<file path="src/rtl/tg_operand_sequencer.sv">
`timescale 1ns/1ps
// tg_operand_sequencer
//  Operand source and result sink for one threadgroup of four FEDPs
//  (2 weight groups x 2 activation groups). Collects K_STEPS operand chunks
//  per output tile. Each FEDP result is fed back as the partial sum of the
//  next chunk, and the partial sums are zeroed on the first chunk. The four
//  16-bit accumulated results are then presented on a valid/ready port.
//
//  Ports
//   clk, rst                  clock (rising edge), async active-high reset
//   in_valid/in_ready         operand chunk handshake
//   in_weight0/1, in_act0/1   4 x int8 per word, byte0 = element 0
//   tg_weight_group0/1,
//   tg_activation_group0/1    registered operand words to the threadgroup
//   tg_partial_sum0..3        signed partial sums to FEDP0..3
//   tg_result0..3             signed FEDP0..3 results
//   out_valid/out_ready       tile result handshake
//   out_result                {acc3,acc2,acc1,acc0}
//   busy                      high whenever not idle
module tg_operand_sequencer #(
  parameter int K_STEPS  = 4,
  parameter int FEDP_LAT = 1
) (
  input  logic               clk,
  input  logic               rst,
  input  logic               in_valid,
  output logic               in_ready,
  input  logic        [31:0] in_weight0,
  input  logic        [31:0] in_weight1,
  input  logic        [31:0] in_act0,
  input  logic        [31:0] in_act1,
  output logic        [31:0] tg_weight_group0,
  output logic        [31:0] tg_weight_group1,
  output logic        [31:0] tg_activation_group0,
  output logic        [31:0] tg_activation_group1,
  output logic signed [15:0] tg_partial_sum0,
  output logic signed [15:0] tg_partial_sum1,
  output logic signed [15:0] tg_partial_sum2,
  output logic signed [15:0] tg_partial_sum3,
  input  logic signed [15:0] tg_result0,
  input  logic signed [15:0] tg_result1,
  input  logic signed [15:0] tg_result2,
  input  logic signed [15:0] tg_result3,
  output logic               out_valid,
  input  logic               out_ready,
  output logic        [63:0] out_result,
  output logic               busy
);

  localparam int STEP_W = (K_STEPS > 1) ? $clog2(K_STEPS) : 1;
  localparam int WAIT_W = $clog2(FEDP_LAT + 1);

  typedef enum logic [1:0] {IDLE, WAIT, NEXT, DONE} state_t;

  state_t             state, state_nxt;
  logic [STEP_W-1:0]  step_cnt;
  logic [WAIT_W-1:0]  wait_cnt;
  logic signed [15:0] acc0, acc1, acc2, acc3;
  logic               accept;
  logic               capture;
  logic               last_step;

  assign in_ready   = (state == IDLE) || (state == NEXT);
  assign out_valid  = (state == DONE);
  assign busy       = (state != IDLE);
  assign accept     = in_valid && in_ready;
  // Results of the chunk loaded FEDP_LAT edges ago are valid on this edge.
  assign capture    = (state == WAIT) && (wait_cnt == WAIT_W'(FEDP_LAT - 1));
  assign last_step  = (step_cnt == STEP_W'(K_STEPS - 1));
  assign out_result = {acc3, acc2, acc1, acc0};

  always_comb begin
    state_nxt = state;
    case (state)
      IDLE: if (accept) state_nxt = WAIT;
      WAIT: if (capture) state_nxt = last_step ? DONE : NEXT;
      NEXT: if (accept) state_nxt = WAIT;
      DONE: if (out_ready) state_nxt = IDLE;
      default: state_nxt = IDLE;
    endcase
  end

  always_ff @(posedge clk or posedge rst) begin
    if (rst) begin
      state                <= IDLE;
      step_cnt             <= '0;
      wait_cnt             <= '0;
      tg_weight_group0     <= '0;
      tg_weight_group1     <= '0;
      tg_activation_group0 <= '0;
      tg_activation_group1 <= '0;
      tg_partial_sum0      <= '0;
      tg_partial_sum1      <= '0;
      tg_partial_sum2      <= '0;
      tg_partial_sum3      <= '0;
      acc0                 <= '0;
      acc1                 <= '0;
      acc2                 <= '0;
      acc3                 <= '0;
    end else begin
      state <= state_nxt;
      case (state)
        IDLE: begin
          if (accept) begin
            tg_weight_group0     <= in_weight0;
            tg_weight_group1     <= in_weight1;
            tg_activation_group0 <= in_act0;
            tg_activation_group1 <= in_act1;
            tg_partial_sum0      <= '0;
            tg_partial_sum1      <= '0;
            tg_partial_sum2      <= '0;
            tg_partial_sum3      <= '0;
            step_cnt             <= '0;
            wait_cnt             <= '0;
          end
        end
        WAIT: begin
          wait_cnt <= wait_cnt + WAIT_W'(1);
          if (capture) begin
            acc0 <= tg_result0;
            acc1 <= tg_result1;
            acc2 <= tg_result2;
            acc3 <= tg_result3;
          end
        end
        NEXT: begin
          // Previous chunk's results become this chunk's partial sums.
          if (accept) begin
            tg_weight_group0     <= in_weight0;
            tg_weight_group1     <= in_weight1;
            tg_activation_group0 <= in_act0;
            tg_activation_group1 <= in_act1;
            tg_partial_sum0      <= acc0;
            tg_partial_sum1      <= acc1;
            tg_partial_sum2      <= acc2;
            tg_partial_sum3      <= acc3;
            step_cnt             <= step_cnt + STEP_W'(1);
            wait_cnt             <= '0;
          end
        end
        default: ;
      endcase
    end
  end

endmodule

</file>
<file path="config.mk">
export PLATFORM = asap7
export DESIGN_NAME = tg_operand_sequencer
export DESIGN_NICKNAME = d
export VERILOG_FILES = /design/src/rtl/tg_operand_sequencer.sv
export SDC_FILE = /design/constraint.sdc
export NUM_CORES = 1
export LEC_CHECK = 0
export ABC_CLOCK_PERIOD_IN_PS = 743
export BUFFER_PORTS_ARGS = -buffer_cell BUFx2_ASAP7_75t_R
export CAP_MARGIN = 30
export CORE_MARGIN = 1.2
export CORE_UTILIZATION = 47
export CORNER = TC
export CTS_CLUSTER_DIAMETER = 50
export DETAILED_ROUTE_END_ITERATION = 10
export GPL_TIMING_DRIVEN = 0
export MAX_ROUTING_LAYER = M5
export PLACE_DENSITY = 0.75
export SLEW_MARGIN = 5
export SYNTH_ARGS = -nofsm -noshare
export SYNTH_HDL_FRONTEND = slang
export SYNTH_SLANG_ARGS = --single-unit
</file>
<file path="constraint.sdc">
# times in ps, capacitances in fF
create_clock -name clk -period 743 [get_ports clk]
set_clock_uncertainty 15 [all_clocks]
set_input_delay 74.3 -clock clk [delete_from_list [all_inputs] [get_ports clk]]
set_output_delay 74.3 -clock clk [all_outputs]
set_load 10 [all_outputs]
</file>
<file path="asap7_excerpts/config.mk">
# From asap7/config.mk (excerpt)
# A value set with ?= is a default, which the design's own settings replace.
export DONT_USE_CELLS          = *x1p*_ASAP7* *xp*_ASAP7*
export DONT_USE_CELLS          += SDF* ICG*
export PLACE_DENSITY ?= 0.60
export MIN_ROUTING_LAYER       ?= M2
export MIN_CLK_ROUTING_LAYER   ?= M4
export MAX_ROUTING_LAYER       ?= M7
</file>
<file path="asap7_excerpts/tech.lef">
# From asap7/lef/asap7_tech_1x_201209.lef (excerpt)
LAYER M2
  TYPE ROUTING ;
  DIRECTION HORIZONTAL ;
  WIDTH 0.018 ;
  PITCH 0.045 0.036 ;
END M2
LAYER M3
  TYPE ROUTING ;
  DIRECTION VERTICAL ;
  PITCH 0.036 ;
  WIDTH 0.018 ;
END M3
LAYER M4
  TYPE ROUTING ;
  DIRECTION HORIZONTAL ;
  PITCH 0.048 ;
  WIDTH 0.024 ;
END M4
LAYER M5
  TYPE ROUTING ;
  DIRECTION VERTICAL ;
  PITCH 0.048 ;
  WIDTH 0.024 ;
END M5
LAYER M6
  TYPE ROUTING ;
  DIRECTION HORIZONTAL ;
  PITCH 0.064 ;
  WIDTH 0.032 ;
END M6
LAYER M7
  TYPE ROUTING ;
  DIRECTION VERTICAL ;
  PITCH 0.064 ;
  WIDTH 0.032 ;
  TYPE ROUTING ;
  DIRECTION VERTICAL ;
END M7
# From asap7/lef/asap7sc7p5t_28_R_1x_220121a.lef (excerpt)
SITE asap7sc7p5t
  CLASS CORE ;
  SIZE 0.054 BY 0.270 ;
END asap7sc7p5t
</file>
<file path="asap7_excerpts/setRC.tcl">
# From asap7/setRC.tcl (excerpt)
# Resistance in kohm and capacitance in fF, per um of wire. Final timing uses extracted values instead.
set_layer_rc -layer M2 -resistance 4.62311E-02 -capacitance 1.84542E-01
set_layer_rc -layer M3 -resistance 3.63251E-02 -capacitance 1.53955E-01
set_layer_rc -layer M4 -resistance 2.03083E-02 -capacitance 1.89434E-01
set_layer_rc -layer M5 -resistance 1.93005E-02 -capacitance 1.71593E-01
set_layer_rc -layer M6 -resistance 1.18619E-02 -capacitance 1.76146E-01
set_layer_rc -layer M7 -resistance 1.25311E-02 -capacitance 1.47030E-01
set_wire_rc -signal -resistance 3.23151E-02 -capacitance 1.73323E-01
set_wire_rc -clock -resistance 5.13971E-02 -capacitance 1.44549E-01
</file>
<file path="asap7_excerpts/cells.lib">
/* Parts of the Liberty data used for synthesis and timing (excerpt, values as in the source). It
   holds, for a selection of cell families, the type with the most instances after synthesis of run
   1. Some cells of the worst setup path after layout of run 1 are included. Some of that path's
   arcs have their delay table, with only the index points near the path's slews and loads. The
   other tables are samples, cut to their first index points. Units and nominal conditions, the same
   in each file, are given once. Other cells, attributes and tables are omitted. */
/* asap7/lib/NLDM/asap7sc7p5t_INVBUF_RVT_TT_nldm_220122.lib.gz */
library (asap7sc7p5t_INVBUF_RVT_TT_nldm_211120) {
  delay_model : table_lookup;
  capacitive_load_unit (1,ff);
  leakage_power_unit : "1pW";
  time_unit : "1ps";
  voltage_unit : "1V";
  input_threshold_pct_fall : 50;
  input_threshold_pct_rise : 50;
  nom_temperature : 25;
  nom_voltage : 0.7;
  output_threshold_pct_fall : 50;
  output_threshold_pct_rise : 50;
  slew_lower_threshold_pct_fall : 10;
  slew_lower_threshold_pct_rise : 10;
  slew_upper_threshold_pct_fall : 90;
  slew_upper_threshold_pct_rise : 90;
  operating_conditions (PVT_0P7V_25C) {
    process : 1;
    temperature : 25;
    voltage : 0.7;
  }
  lu_table_template (delay_template_7x7_x1) {
    variable_1 : input_net_transition;
    variable_2 : total_output_net_capacitance;
  }
  power_lut_template (power_template_7x7_x1) {
    variable_1 : input_transition_time;
    variable_2 : total_output_net_capacitance;
  }
  cell (BUFx2_ASAP7_75t_R) {
    area : 0.0729;
    pin (Y) {
      direction : output;
      function : "A";
      timing () {
        related_pin : "A";
        timing_sense : positive_unate;
        timing_type : combinational;
        cell_fall (delay_template_7x7_x1) {
          index_1 ("10, 20, 40, 80");
          index_2 ("2.88, 5.76, 11.52");
          values ( \
            "23.2247, 28.4881, 38.1668", \
            "26.8191, 32.0155, 41.7962", \
            "33.4216, 38.7057, 48.4234", \
            "42.5447, 48.1008, 57.9234" \
          );
        }
      }
    }
    pin (A) {
      direction : input;
      capacitance : 0.534279;
    }
  }
  cell (BUFx6f_ASAP7_75t_R) {
    area : 0.1458;
    pin (Y) {
      direction : output;
      function : "A";
      timing () {
        related_pin : "A";
        timing_sense : positive_unate;
        timing_type : combinational;
        cell_fall (delay_template_7x7_x1) {
          index_1 ("10, 20, 40");
          index_2 ("5.76, 11.52, 23.04");
          values ( \
            "19.9362, 23.7036, 30.4251", \
            "23.4789, 27.2467, 33.9522", \
            "29.6023, 33.501, 40.2615" \
          );
        }
      }
    }
    pin (A) {
      direction : input;
      capacitance : 1.20287;
    }
  }
  cell (INVx1_ASAP7_75t_R) {
    area : 0.04374;
    leakage_power () {
      value : 51.1588;
    }
    pin (Y) {
      direction : output;
      function : "!A";
      internal_power () {
        related_pin : "A";
        rise_power (power_template_7x7_x1) {
          index_1 ("5, 10, 20");
          index_2 ("0.72, 1.44");
          values ( \
            "0.121576, 0.124757", \
            "0.116237, 0.119238", \
            "0.114365, 0.116262" \
          );
        }
      }
    }
    pin (A) {
      direction : input;
      capacitance : 0.619928;
    }
  }
}
/* asap7/lib/NLDM/asap7sc7p5t_OA_RVT_TT_nldm_211120.lib.gz */
library (asap7sc7p5t_OA_RVT_TT_nldm_211120) {
  cell (OA21x2_ASAP7_75t_R) {
    area : 0.10206;
    leakage_power () {
      value : 177.822;
    }
    pin (Y) {
      direction : output;
      function : "(A1 * B) + (A2 * B)";
    }
    pin (A1) {
      direction : input;
      capacitance : 0.554684;
    }
    pin (A2) {
      direction : input;
      capacitance : 0.584891;
    }
    pin (B) {
      direction : input;
      capacitance : 0.572654;
    }
  }
}
/* asap7/lib/NLDM/asap7sc7p5t_SEQ_RVT_TT_nldm_220123.lib */
library (asap7sc7p5t_SEQ_RVT_TT_nldm_220123) {
  lu_table_template (delay_template_7x7) {
    variable_1 : input_net_transition;
    variable_2 : total_output_net_capacitance;
  }
  power_lut_template (passive_power_template_7x1) {
    variable_1 : input_transition_time;
  }
  cell (DFFASRHQNx1_ASAP7_75t_R) {
    area : 0.37908;
    leakage_power () {
      value : 288.555;
    }
    pin (QN) {
      direction : output;
      function : "IQN";
      timing () {
        related_pin : "CLK";
        timing_sense : non_unate;
        timing_type : rising_edge;
        cell_fall (delay_template_7x7) {
          index_1 ("5, 10, 20");
          index_2 ("0.72, 1.44, 2.88");
          values ( \
            "52.3163, 58.133, 67.2161", \
            "54.0278, 59.8579, 68.9454", \
            "57.3852, 63.2169, 72.3062" \
          );
        }
      }
    }
    pin (CLK) {
      direction : input;
      capacitance : 0.462899;
      internal_power () {
        when : "(!D * !RESETN * !SETN * !QN)";
        rise_power (passive_power_template_7x1) {
          index_1 ("5, 10");
          values ( \
            "0.267014, 0.264108" \
          );
        }
      }
    }
    pin (D) {
      direction : input;
      capacitance : 0.561679;
    }
    pin (RESETN) {
      direction : input;
      capacitance : 0.73979;
    }
    pin (SETN) {
      direction : input;
      capacitance : 1.07945;
    }
    ff (IQN,IQNN) {
      clear : "!SETN";
      clocked_on : "CLK";
      next_state : "!D";
      preset : "!RESETN";
    }
  }
}
/* asap7/lib/NLDM/asap7sc7p5t_SIMPLE_RVT_TT_nldm_211120.lib.gz */
library (asap7sc7p5t_SIMPLE_RVT_TT_nldm_211120) {
  lu_table_template (delay_template_7x7_x1) {
    variable_1 : input_net_transition;
    variable_2 : total_output_net_capacitance;
  }
  cell (NAND2x1_ASAP7_75t_R) {
    area : 0.08748;
    pin (Y) {
      direction : output;
      function : "(!A) + (!B)";
      timing () {
        related_pin : "A";
        timing_sense : negative_unate;
        timing_type : combinational;
        cell_rise (delay_template_7x7_x1) {
          index_1 ("20, 40");
          index_2 ("0.72, 1.44, 2.88");
          values ( \
            "15.7507, 18.7545, 24.5881", \
            "21.3315, 25.3203, 32.1452" \
          );
        }
      }
    }
    pin (A) {
      direction : input;
      capacitance : 0.990183;
    }
    pin (B) {
      direction : input;
      capacitance : 0.990331;
    }
  }
  cell (OR2x2_ASAP7_75t_R) {
    area : 0.08748;
    leakage_power () {
      value : 150.186;
    }
    pin (Y) {
      direction : output;
      function : "(A) + (B)";
    }
    pin (A) {
      direction : input;
      capacitance : 0.506717;
    }
    pin (B) {
      direction : input;
      capacitance : 0.520764;
    }
  }
}
</file>
**After elaboration in Yosys (flattened, before gate mapping)**

Cells that the tools add are included.

- Register bits: 261
- Bits of input ports: 196
- Output and inout bits: 259

- Add/sub/neg operators: 2
- Equality and inequality tests: 9
- Muxes and demuxes: 19
- Bitwise logic cells: 1
- Reduce and logical (&&, ||, !) cells: 13

Operator list:

| operator | count |
|---|---|
| case mux 16 bit (2 select lines) | 4 |
| two-way mux 16 bit | 5 |
| two-way mux 2 bit | 5 |
| equality test 2 bit (second input constant) | 3 |
| inequality test 2 bit (second input constant) | 3 |
| case mux 2 bit (3 select lines) | 1 |
| AND reduction 2 bit | 3 |
| AND reduction 3 bit | 2 |
| nonzero test 2 bit | 3 |
| inequality test 2 x 1 -> 1 bit (second input constant) | 2 |
| case mux 2 bit (2 select lines) | 1 |
| adder 2 x 1 -> 2 bit (second input constant) | 1 |
| equality test 2 x 1 -> 1 bit (second input constant) | 1 |
| logical AND 1 bit | 2 |
| zero test 2 bit | 1 |
| two-way mux 1 bit | 2 |
| case mux 1 bit (2 select lines) | 1 |
| OR reduction 2 bit | 1 |
| adder 1 bit (second input constant) | 1 |
| logical OR 1 bit | 1 |
| NOT 1 bit | 1 |

**Longest topological paths before layout**

Gate-level depths: netlist of run 1.

- Depth after elaboration: 5
- Depth in mapped cells: 6
- Depth with buffers taken out: 3

**Least setup slack after synthesis of run 1**

OpenSTA, ideal clock, no wires.

- Kind: register to register
- Start: reg state[0]
- End: reg tg_activation_group0[0]
- Data arrival time: 253.8 ps
- Data required time: 708.0 ps
- Slack: 454.1 ps
- Stages on the path, launching flop included: 7
- Path buffers: 3
- Period minus slack after synthesis: 288.9 ps
- Cell sequence: DFFASRHQNx1 > BUFx6f > NAND2x2 > BUFx3 > BUFx3 > OR2x2 > OA21x2

- Cells in the longest elaborated chain, start to end: 4
- Elaborated cells on any way between the ends: 6
- Those cells by class: 1 x eq/ne; 5 x reduce/logical

Ends and longest elaborated chain:

| item | line | source |
|---|---|---|
| start: declaration | 55 | `state_t state, state_nxt;` |
| start signal: assignment | 101 | `state <= state_nxt;` |
| equality test 2 bit or zero test 2 bit (tied branches) | 63, 102 |  |
| logical OR 1 bit | 63 | `assign in_ready = (state == IDLE) \|\| (state == NEXT);` |
| logical AND 1 bit | 66 | `assign accept = in_valid && in_ready;` |
| AND reduction 2 bit (no line) * | -- |  |
| end signal: assignment | 107 | `tg_activation_group0 <= in_act0;` |
| end signal: assignment | 131 | `tg_activation_group0 <= in_act0;` |
| end: declaration | 34 | `output logic [31:0] tg_activation_group0,` |

Mark *: on every way between the ends. The rest lies on a longest branch, timed or not.
A chain may end at the register's enable or synchronous reset.

**Final worst setup path of run 1**

- Start: reg state[1]
- End: out busy

- Cells in the longest elaborated chain, start to end: 1

Ends and longest elaborated chain:

| item | line | source |
|---|---|---|
| nonzero test 2 bit | 65 | `assign busy = (state != IDLE);` |
| end: declaration | 47 | `output logic busy` |

Every way passes these cells.

**Use of the excerpt's cells after synthesis of run 1**

Instances and area:

| cell | count | total area (um^2) |
|---|---|---|
| INVx1 | 326 | 14.259 |
| DFFASRHQNx1 | 261 | 98.940 |
| OA21x2 | 129 | 13.166 |
| OR2x2 | 129 | 11.285 |
| BUFx2 | 39 | 2.843 |
| BUFx6f | 3 | 0.437 |
| NAND2x1 | 2 | 0.175 |
| other types (14) | 311 | 32.732 |
| total | 1200 | 173.837 |

**Slew, load and delay along the final worst setup path of run 1**

Extracted parasitics: loads include the wires, and delays are computed at the effective capacitance, not at the whole load.

- Kind: register to output
- Clock arrival at the launching flip-flop: 102.6 ps

Arc by arc:

| cell | arc | edges | input wire delay (ps) | input transition (ps) | fanout | load (fF) | arc delay (ps) | arrival at the output (ps) |
|---|---|---|---|---|---|---|---|---|
| DFFASRHQNx1 | CLK -> QN | rise -> fall | 0.0 | 17.6 | 1 | 1.28 | 61.0 | 163.6 |
| BUFx6f | A -> Y | fall -> fall | 0.1 | 26.0 | 9 | 8.44 | 26.4 | 190.1 |
| BUFx2 | A -> Y | fall -> fall | 2.0 | 17.0 | 10 | 9.51 | 36.2 | 228.3 |
| BUFx2 | A -> Y | fall -> fall | 2.8 | 40.1 | 10 | 8.55 | 42.6 | 273.6 |
| NAND2x1 | A -> Y | fall -> rise | 1.9 | 36.3 | 1 | 1.51 | 24.4 | 299.9 |
| BUFx2 | A -> Y | rise -> rise | 0.2 | 25.6 | 1 | 10.46 | 41.9 | 342.0 |

- Data arrival time: 343.0 ps
- Data required time: 653.7 ps
- Slack: 310.7 ps

==> metrics, run 1 <==
IO Pins 455; WP data arrival 343 ps; reg2reg setup slack 465 ps; max_cap viols 0; DP Worst Slack 423.4 ps; area share of the largest cell type after synthesis 0.5692; most frequent cells in the layout BUFx2, INVx1, DFFASRHQNx1, TIEHIx1; GRT Resource Usage Total 0.1593; Reg-to-Reg Start state[0]; cts hold-fix bufs 164; DRC violations left 0; Tightest Pin Transition 198.7 ps; f_max 2.313 GHz; LEAKAGE 0.1777 uW; Placed Cells 2,056; commonest non-fill, non-tap cell in the layout BUFx2; Core Util, Final 0.6773; worst reg2reg path endpoint tg_weight_group1[10]; PostCTS Resize Cnt 0; global placer's final weighted congestion 0.6174; worst setup path startpoint state[1]; Layout Cells excl Fill 2,300; row cnt 70; # clock sinks 261; wire length on M3 2258 um; Worst Hold Class in2reg; final wirelength 4852 um; Worst R2R Path Depth 6; Area contributors post-synth DFFASRHQNx1, INVx1, OA21x2, OR2x2, OAI21x1; Initial DRT Pass Iterations 3; setup TNS 0 ps; Initial Util 0.4798; Area Growth Syn to Fin 41.17%; Post-DRT Antenna Nets 0; fin. max-slew vios 0; min cycle time layout 432.3 ps; wl on M2 1523 um; total grt overflow 0; initial DRC count 328; fraction of layout cells with a size suffix above 1 0.4829; Die X-Extent 21.63 um; period utilisation layout 0.5819; via count 14,230; multi-input gate area in the final layout 53.26 um^2; Chip Height 21.63 um; vias in the first global route 13,400; relative slew slack 0.3791; I/O Buffers 454; Hold Slack 5.128 ps; maximum root-to-sink buffer count 3; first-pass GRT wire length 7315 um; Fill cells 1,807; vias per cell 6.185; RSZ-0062 raised after global routing false; CTS tree done; clock slew at reported path FFs 18 ps; worst skew pair latency 103 ps; Synth Register Bits 261; die area 467.9 um^2; Reg area 98.94 um^2; worst-path fanout max 10; mean post-synth cell area 0.1449 um^2; H-Tree Depth 1; WP data required 654 ps; Mapped Cells 1,200; CP endpoint kind output pin; fin worst setup slack 310.7 ps; final net count 2,332; Setup CP Type reg2out; Peak VDD IR 3500 uV; Antenna diodes 0; post-synthesis cell area 173.8 um^2; Yosys warning count 1; Power Density 12,060 nW/um^2; status finished, final reports clean; largest net degree at the start of global routing 91; largest area contributor in the netlist DFFASRHQNx1; Wirelength per Cell 2.110 um; Root Driver BUFx4; Core Box Area 362.3 um^2; Final HPWL DP 3679 um; Netlist cell types 21; Setup Buffers After CTS 0; Critical Path Source Type register; routed wl M4 833 um; post-synthesis sequential area ratio 0.5692; endpoints failing hold 0; CTS Buf Count 31; crit path capture busy; final setup vio count 0
[registers in the layout, summed over array words and instances (netlist names)]
name                  count
step_cnt                  2
tg_partial_sum0          16
state                     2
tg_partial_sum1          16
wait_cnt                  1
acc1                     16
tg_activation_group1     32
tg_activation_group0     32
tg_partial_sum3          16
acc3                     16
tg_weight_group0         32
acc2                     16
acc0                     16
tg_partial_sum2          16
tg_weight_group1         32
[power by group]
part	internal, uW	switching [uW]
sequential	732	128
combinational	506	1240
clock	207	146
total	1450	1510
[routing by layer]
metal  part of all wire  GRT usage  vias up
M1                    -          -     5289
M2                 0.31     0.2685     7468
M3                 0.47     0.2440     1208
M4                 0.17    0.05789      260
M5                0.049    0.03194        0
M6                    0          -        0
M7                    0          -        -
[cell usage after synthesis]
master       count
AOI21x1         65
INVx1          326
BUFx12f          4
AO21x1           3
OAI21x1         66
OR2x2          129
AND3x1           1
BUFx6f           3
OR3x1           66
NAND2x1          2
NAND2x2          1
OA211x2          1
INVx2            2
AND2x4           1
TIEHIx1          1
OA21x2         129
BUFx3           33
BUFx2           39
AND4x1          66
DFFASRHQNx1    261
NOR2x1           1
[critical path: stages, from the launching register on]
cell	delay [ps]
DFFASRHQNx1	61
BUFx6f	26
BUFx2	36
BUFx2	43
NAND2x1	24
BUFx2	42
[stage by stage]
step,instance area (um^2),power [uW]
finish,245.4,2960
global route,245.4,3044
CTS,243.7,2963
detailed placement,223.4,2597
global placement,222.4,2589
floorplan,185.2,2225
[cell type report]
class | count | share of cell area
tie cells | 261 | 0.04652
inverters | 328 | 0.05899
flip-flops and latches | 261 | 0.4032
multi-input cells | 531 | 0.2170
plain buffers | 79 | 0.02941
well taps | 140 | 0.01663
repair buffers | 643 | 0.1940
clock buffers | 55 | 0.03369
clock inverters | 2 | 0.0005941
[worst min-delay path by stage]
stage                        startpoint                   to  depth (start not counted)
global placement    tg_partial_sum3[12]  tg_partial_sum3[12]                          1
CTS                       tg_result3[6]              acc3[6]                          4
global route             tg_result1[13]             acc1[13]                          4
detailed placement   tg_partial_sum0[7]   tg_partial_sum0[7]                          1
floorplan            tg_partial_sum0[0]   tg_partial_sum0[0]                          1
finish                   tg_result1[13]             acc1[13]                          4
[kinds of logic (layout without fill, tap and decap cells)]
kind of cell           count (synthesis)  count (layout)  share of synthesized area
DFF                                  261             261                     0.5692
and+or+nand+nor                      267             267                     0.1406
other                                  1             261                  0.0002516
buffers and inverters                407            1107                     0.1242
AOI/OAI and AO/OA                    264             264                     0.1658
Power figures use the tool's default switching activity.
==> run 2, diff against run 1 <==
- ABC_CLOCK_PERIOD_IN_PS: 743 -> 440
- CORE_UTILIZATION: 47 -> 52
- PLACE_DENSITY: 0.75 -> 0.79
- clock period: 743 -> 440 ps (I/O delays scaled with it)
==> run 2 against run 1 <==
Clock power increased by 49%. Via count grew 21%. Sequential share of layout area shrank 3.5 points. Count of clock-buffer cells in the layout decreased by 10. Flip-flop and latch count did not move. Critical path type unchanged. Largest cell class unchanged.
==> metrics, run 2 (synthesis results as in run 1) <==
status finished, final reports clean; final wirelength 6180 um (+27%); Setup Buffers After CTS 0 (unchanged); clock slew at reported path FFs 16 ps (about the same); endpoints failing hold 0 (unchanged); vias in the first global route 15,290 (+14%); min cycle time layout 399.2 ps; CTS tree done; M3 Usage GRT 0.3414 (+0.09744); Core Box Area 329.2 um^2 (-9.1%); max_cap viols 0 (unchanged); Worst Hold Class in2reg; RSZ-0062 raised after global routing false; grt M2 use 0.3394 (+0.07084); GR M4 Demand/Resource 0.06937 (+0.01149); Placed Cells 2,050 (-0.29%); fin. max-slew vios 0 (unchanged); Power Density 18,970 nW/um^2 (+57%); Top Usage Layer GRT M3; cts hold-fix bufs 421 (+160%); final net count 2,678 (+15%); row cnt 67 (-4.3%); LEAKAGE 0.2035 uW (+15%); via count 17,260 (+21%); fraction of layout cells with a size suffix above 1 0.5521 (+0.06925); most frequent cells in the layout BUFx2, INVx1, DFFASRHQNx1, TIEHIx1; Critical Path Source Type register; Wirelength per Cell 2.352 um (+11%); Core Util, Final 0.8168 (+0.1394); Die X-Extent 20.68 um (-4.4%); WP data arrival 340 ps (-3 ps); DRC violations left 0 (unchanged); die area 427.8 um^2 (-8.6%); maximum root-to-sink buffer count 3 (unchanged); final setup vio count 0 (unchanged); total chip power 5101 uW (+72%); worst-path fanout max 10 (unchanged); Hold Path Depth 6 (+2); total grt overflow 0 (unchanged); Initial Util 0.5281 (+0.04826); initial DRC count 379 (+16%); Peak VDD IR 5274 uV (+51%); Area Growth Syn to Fin 54.68%; Final HPWL DP 3632 um (-1.3%); Tightest Pin Transition 215.9 ps (+17.19 ps); Layout Cells excl Fill 2,628 (+14%); GRT Resource Usage Total 0.2108 (+0.05151); CTS Buf Count 31 (unchanged); H-Tree Depth 1 (unchanged); period utilisation layout 0.9073; worst skew pair latency 104 ps (+2 ps); largest net degree at the start of global routing 99 (+8.8%); I/O Buffers 454 (unchanged); WP data required 381 ps (-273 ps); Fill cells 1,184 (-34%); first-pass GRT wire length 8789 um (+20%); Post-DRT Antenna Nets 0 (unchanged); global placer's final weighted congestion 0.6828 (+11%); fin worst setup slack 40.81 ps (-269.8 ps); Root Driver BUFx4; DP Worst Slack 156.2 ps (-267.2 ps); Antenna diodes 0 (unchanged); IO Pins 455 (unchanged); vias per cell 6.568 (+6.2%); f_max 2.505 GHz; commonest non-fill, non-tap cell in the layout BUFx2; Setup CP Type reg2out; relative slew slack 0.3254 (-0.05373); Chip Height 20.68 um (-4.4%); # clock sinks 261 (unchanged); CP endpoint kind output pin; Initial DRT Pass Iterations 4 (+1); Worst R2R Path Depth 7 (+1)
-- run 2: cell count changes in the layout (fill, tap and decap cells not counted), sizes merged --
cell  change
BUF     +336
INV       -2
-- run 2: worst max-delay path: stages (launching register included) --
cell and delay, ps:
DFFASRHQNx1 60, BUFx6f 26, BUFx2 37, BUFx2 43
NAND2x1 23, BUFx2 41
-- run 2: where the power goes --
part | internal (uW) | switching, uW
clock network | 284 | 241
registers | 1240 | 237
logic | 921 | 2180
-- run 2: final cells by class --
| class | instances | area [um^2] | area share |
|---|---|---|---|
| clock buffer | 45 | 6.736 | 0.02505 |
| tie | 261 | 11.42 | 0.04246 |
| inverter | 328 | 14.48 | 0.05384 |
| multi-input combinational | 531 | 53.26 | 0.1981 |
| timing repair buffer | 989 | 72.93 | 0.2712 |
| tap | 134 | 3.907 | 0.01453 |
| sequential | 261 | 98.94 | 0.3680 |
| buffer | 79 | 7.217 | 0.02684 |
-- run 2: final timing paths --
check                                          from                  endpoint  slack, ps
worst min-delay path                 tg_result3[13]                  acc3[13]          4
worst min register to register  tg_partial_sum2[12]       tg_partial_sum2[12]         41
worst max register to register             state[0]   tg_activation_group1[9]        140
min in group asynchronous                       rst  tg_activation_group0[28]         19
max in group asynchronous                       rst        tg_partial_sum0[7]        312
worst max-delay path                       state[1]                      busy         41
-- run 2: metal layers --
metal | part of all wire | wire length, um | vias to the layer above
M5 | 0.047 | 290 | 0
M6 | 0 | 0 | 0
M4 | 0.17 | 1069 | 320
M3 | 0.50 | 3089 | 2063
M2 | 0.28 | 1731 | 8908
M7 | 0 | 0 | -
M1 | - | - | 5969
-- run 2: per-stage QoR --
stage	TNS (ps)	cell area (um^2)	hold slack, ps
global placement	-20944	222.2	41.40
floorplan	0	185.2	39.76
global route	0	268.9	-1.143
detailed placement	0	223.2	41.68
finish	0	268.9	3.736
CTS	0	260.7	-30.89
==> run 3, diff against run 2 <==
==> constraint.sdc (replaced) <==
# times in ps, capacitances in fF
create_clock -name clk -period 440 [get_ports clk]
set_clock_uncertainty 15 [all_clocks]
set_input_delay 66 -clock clk [delete_from_list [all_inputs] [get_ports clk]]
set_output_delay 66 -clock clk [all_outputs]
set_load 10 [all_outputs]
==> run 3 against run 2 <==
First-iteration DRC count shrank 15%. Largest cell class unchanged. Worst hold slack gained 2.2 ps. Sequential power is essentially flat. Critical endpoint unchanged. Count of clock-buffer cells in the layout is the same. Worst setup slack lost 19 ps. Clock power shrank 1%. Critical path type unchanged. Sequential share of layout area grew 2.7 points. Global-route usage shrank 3.4 points.
==> metrics, run 3 (synthesis results as in run 1) <==
status finished, final reports clean; max_cap viols 0 (unchanged); Layout Cells excl Fill 2,379 (-9.5%); Root Driver BUFx4; GRT Resource Usage Total 0.1772 (-0.03364); IO Pins 455 (unchanged); multi-input gate area in the final layout 53.26 um^2 (unchanged); wire length on M3 2613 um (-15%); Slowest Stage Delay on Critical Path 60 ps (about the same); H-Tree Depth 1 (unchanged); initial DRC count 323 (-15%); vias in the first global route 13,710 (-10%); Core Box Area 329.2 um^2 (unchanged); vias per cell 6.438 (-2.0%); Fill cells 1,376 (+16%); reg2reg setup slack 164 ps (+24 ps); total grt overflow 0 (unchanged); final wirelength 5272 um (-15%); Power Density 19,830 nW/um^2 (+4.5%); CP endpoint kind output pin; Comb pwr share 0.602 (-0.006); WP data required 359 ps (-22 ps); wl on M2 1585 um (-8.4%); fin. max-slew vios 0 (unchanged); Die X-Extent 20.68 um (unchanged); CTS tree done; Placed Cells 2,050 (unchanged); CTS Buf Count 31 (unchanged); WP data arrival 337 ps (-3 ps); Hold Path Depth 4 (-2); global placer's final weighted congestion 0.6828 (unchanged); Wirelength per Cell 2.216 um (-5.8%); Antenna diodes 0 (unchanged); Tightest Pin Transition 199.3 ps (-16.57 ps); fin worst setup slack 22.07 ps (-18.74 ps); die area 427.8 um^2 (unchanged); cells along the critical path BUFx6f > BUFx2 > BUFx2 > NAND2x1 > BUFx2; Post-DRT Antenna Nets 0 (unchanged); final net count 2,429 (-9.3%); worst reg2reg path endpoint tg_activation_group1[8]; first-pass GRT wire length 7498 um (-15%); commonest non-fill, non-tap cell in the layout BUFx2; min cycle time layout 417.9 ps (+18.74 ps); largest net degree at the start of global routing 99 (unchanged); Area Growth Syn to Fin 44.18%; worst-path fanout max 10 (unchanged); via count 15,320 (-11%); power share of the clock group 0.104 (about the same); Final HPWL DP 3632 um (unchanged); WHS Endpoint tg_weight_group1[12]; HP Start in_weight1[12]; Reg area 98.94 um^2 (unchanged); Critical Path Source Type register; # clock sinks 261 (unchanged); most frequent cells in the layout BUFx2, INVx1, DFFASRHQNx1, TIEHIx1; Initial DRT Pass Iterations 4 (unchanged); crit path buf inv count 4 (unchanged); Core Util, Final 0.7613 (-0.05545); Peak VDD IR 5392 uV (+2.2%); routed wl M4 844 um (-21%); Chip Height 20.68 um (unchanged); I/O Buffers 454 (unchanged); Top Family by Delay on Critical Path buffers and inverters; period utilisation layout 0.9498 (+0.04259); Setup CP Type reg2out; LEAKAGE 0.1821 uW (-11%); Worst path most repeated cell BUFx2; f_max 2.393 GHz (-4.5%); worst skew pair latency 103 ps (about the same); RSZ-0062 raised after global routing false; Sw Share 0.5200 (-0.001389); Setup Buffers After CTS 0 (unchanged); internal power 2386 uW (-2.3%); DRC violations left 0 (unchanged); row cnt 67 (unchanged); sw power 2584 uW (-2.8%); setup TNS 0 ps (unchanged); Worst Hold Class in2reg; Reg-to-Reg Start state[0]; Sequential Power Share 0.294 (+0.005); endpoints failing hold 0 (unchanged); maximum root-to-sink buffer count 3 (unchanged); clock slew at reported path FFs 16 ps (about the same); relative slew slack 0.3772 (+0.05177); worst setup path startpoint state[1]; Worst R2R Path Depth 6 (-1); Initial Util 0.5281 (unchanged); final setup vio count 0 (unchanged); fraction of layout cells with a size suffix above 1 0.5024 (-0.04968); Slowest-stage cell, CP DFFASRHQNx1; DP Worst Slack 134.2 ps (-22.00 ps)
-- run 3: repair_timing --
action,CTS,global route
resized for setup,0,0
hold buffers,204,80
endpoints found under the hold margin,280,83
-- run 3: worst max path at each step --
| stage | endpoint | cells past startpoint |
|---|---|---|
| 4_1_cts | busy | 5 |
| 5_1_grt | busy | 5 |
| 2_1_floorplan | acc0[0] | 1 |
| 3_5_place_dp | busy | 5 |
| 3_3_place_gp | tg_partial_sum3[12] | 2 |
| 6_report | busy | 5 |
-- run 3: power groups by stage --
stage          Clock [uW]  Sequential (uW)  Combinational (uW)
3_5_place_dp            0             1470                2920
5_1_grt               543             1480                3070
4_1_cts               517             1450                2960
6_report              518             1460                2990
3_3_place_gp            0             1470                2900
2_1_floorplan           0             1450                2310
-- run 3: cell type report --
class	count	area share
tie	261	0.04555
timing repair buffer	740	0.2182
multi-input combinational	531	0.2125
buffer	79	0.02880
inverter	328	0.05777
tap	134	0.01559
sequential	261	0.3948
clock buffer	45	0.02688
-- run 3: worst reg2reg max path, delay by kind of cell, from the launching register on --
family,cells,stage delay [ps]
simple gates,2,48
compound gates,1,23
buf+inv,3,102
flops,1,70
-- run 3: per-layer routing --
metal  global-route usage  part of all wire  up-vias
M7                      -                 0        -
M4                0.05543              0.16      298
M5                0.03661             0.044        0
M3                 0.2771              0.50     1494
M1                      -                 -     5471
M6                      -                 0        0
M2                 0.2993              0.30     8052
-- run 3: per-stage QoR --
stage               total power, uW  instance area [um^2]  hold WS [ps]
finish                         4970                 250.6         5.981
global route                   5089                 250.6       -0.7692
CTS                            4926                 244.8        0.2572
detailed placement             4386                 223.2         41.68
global placement               4365                 222.2         41.40
floorplan                      3757                 185.2         39.76
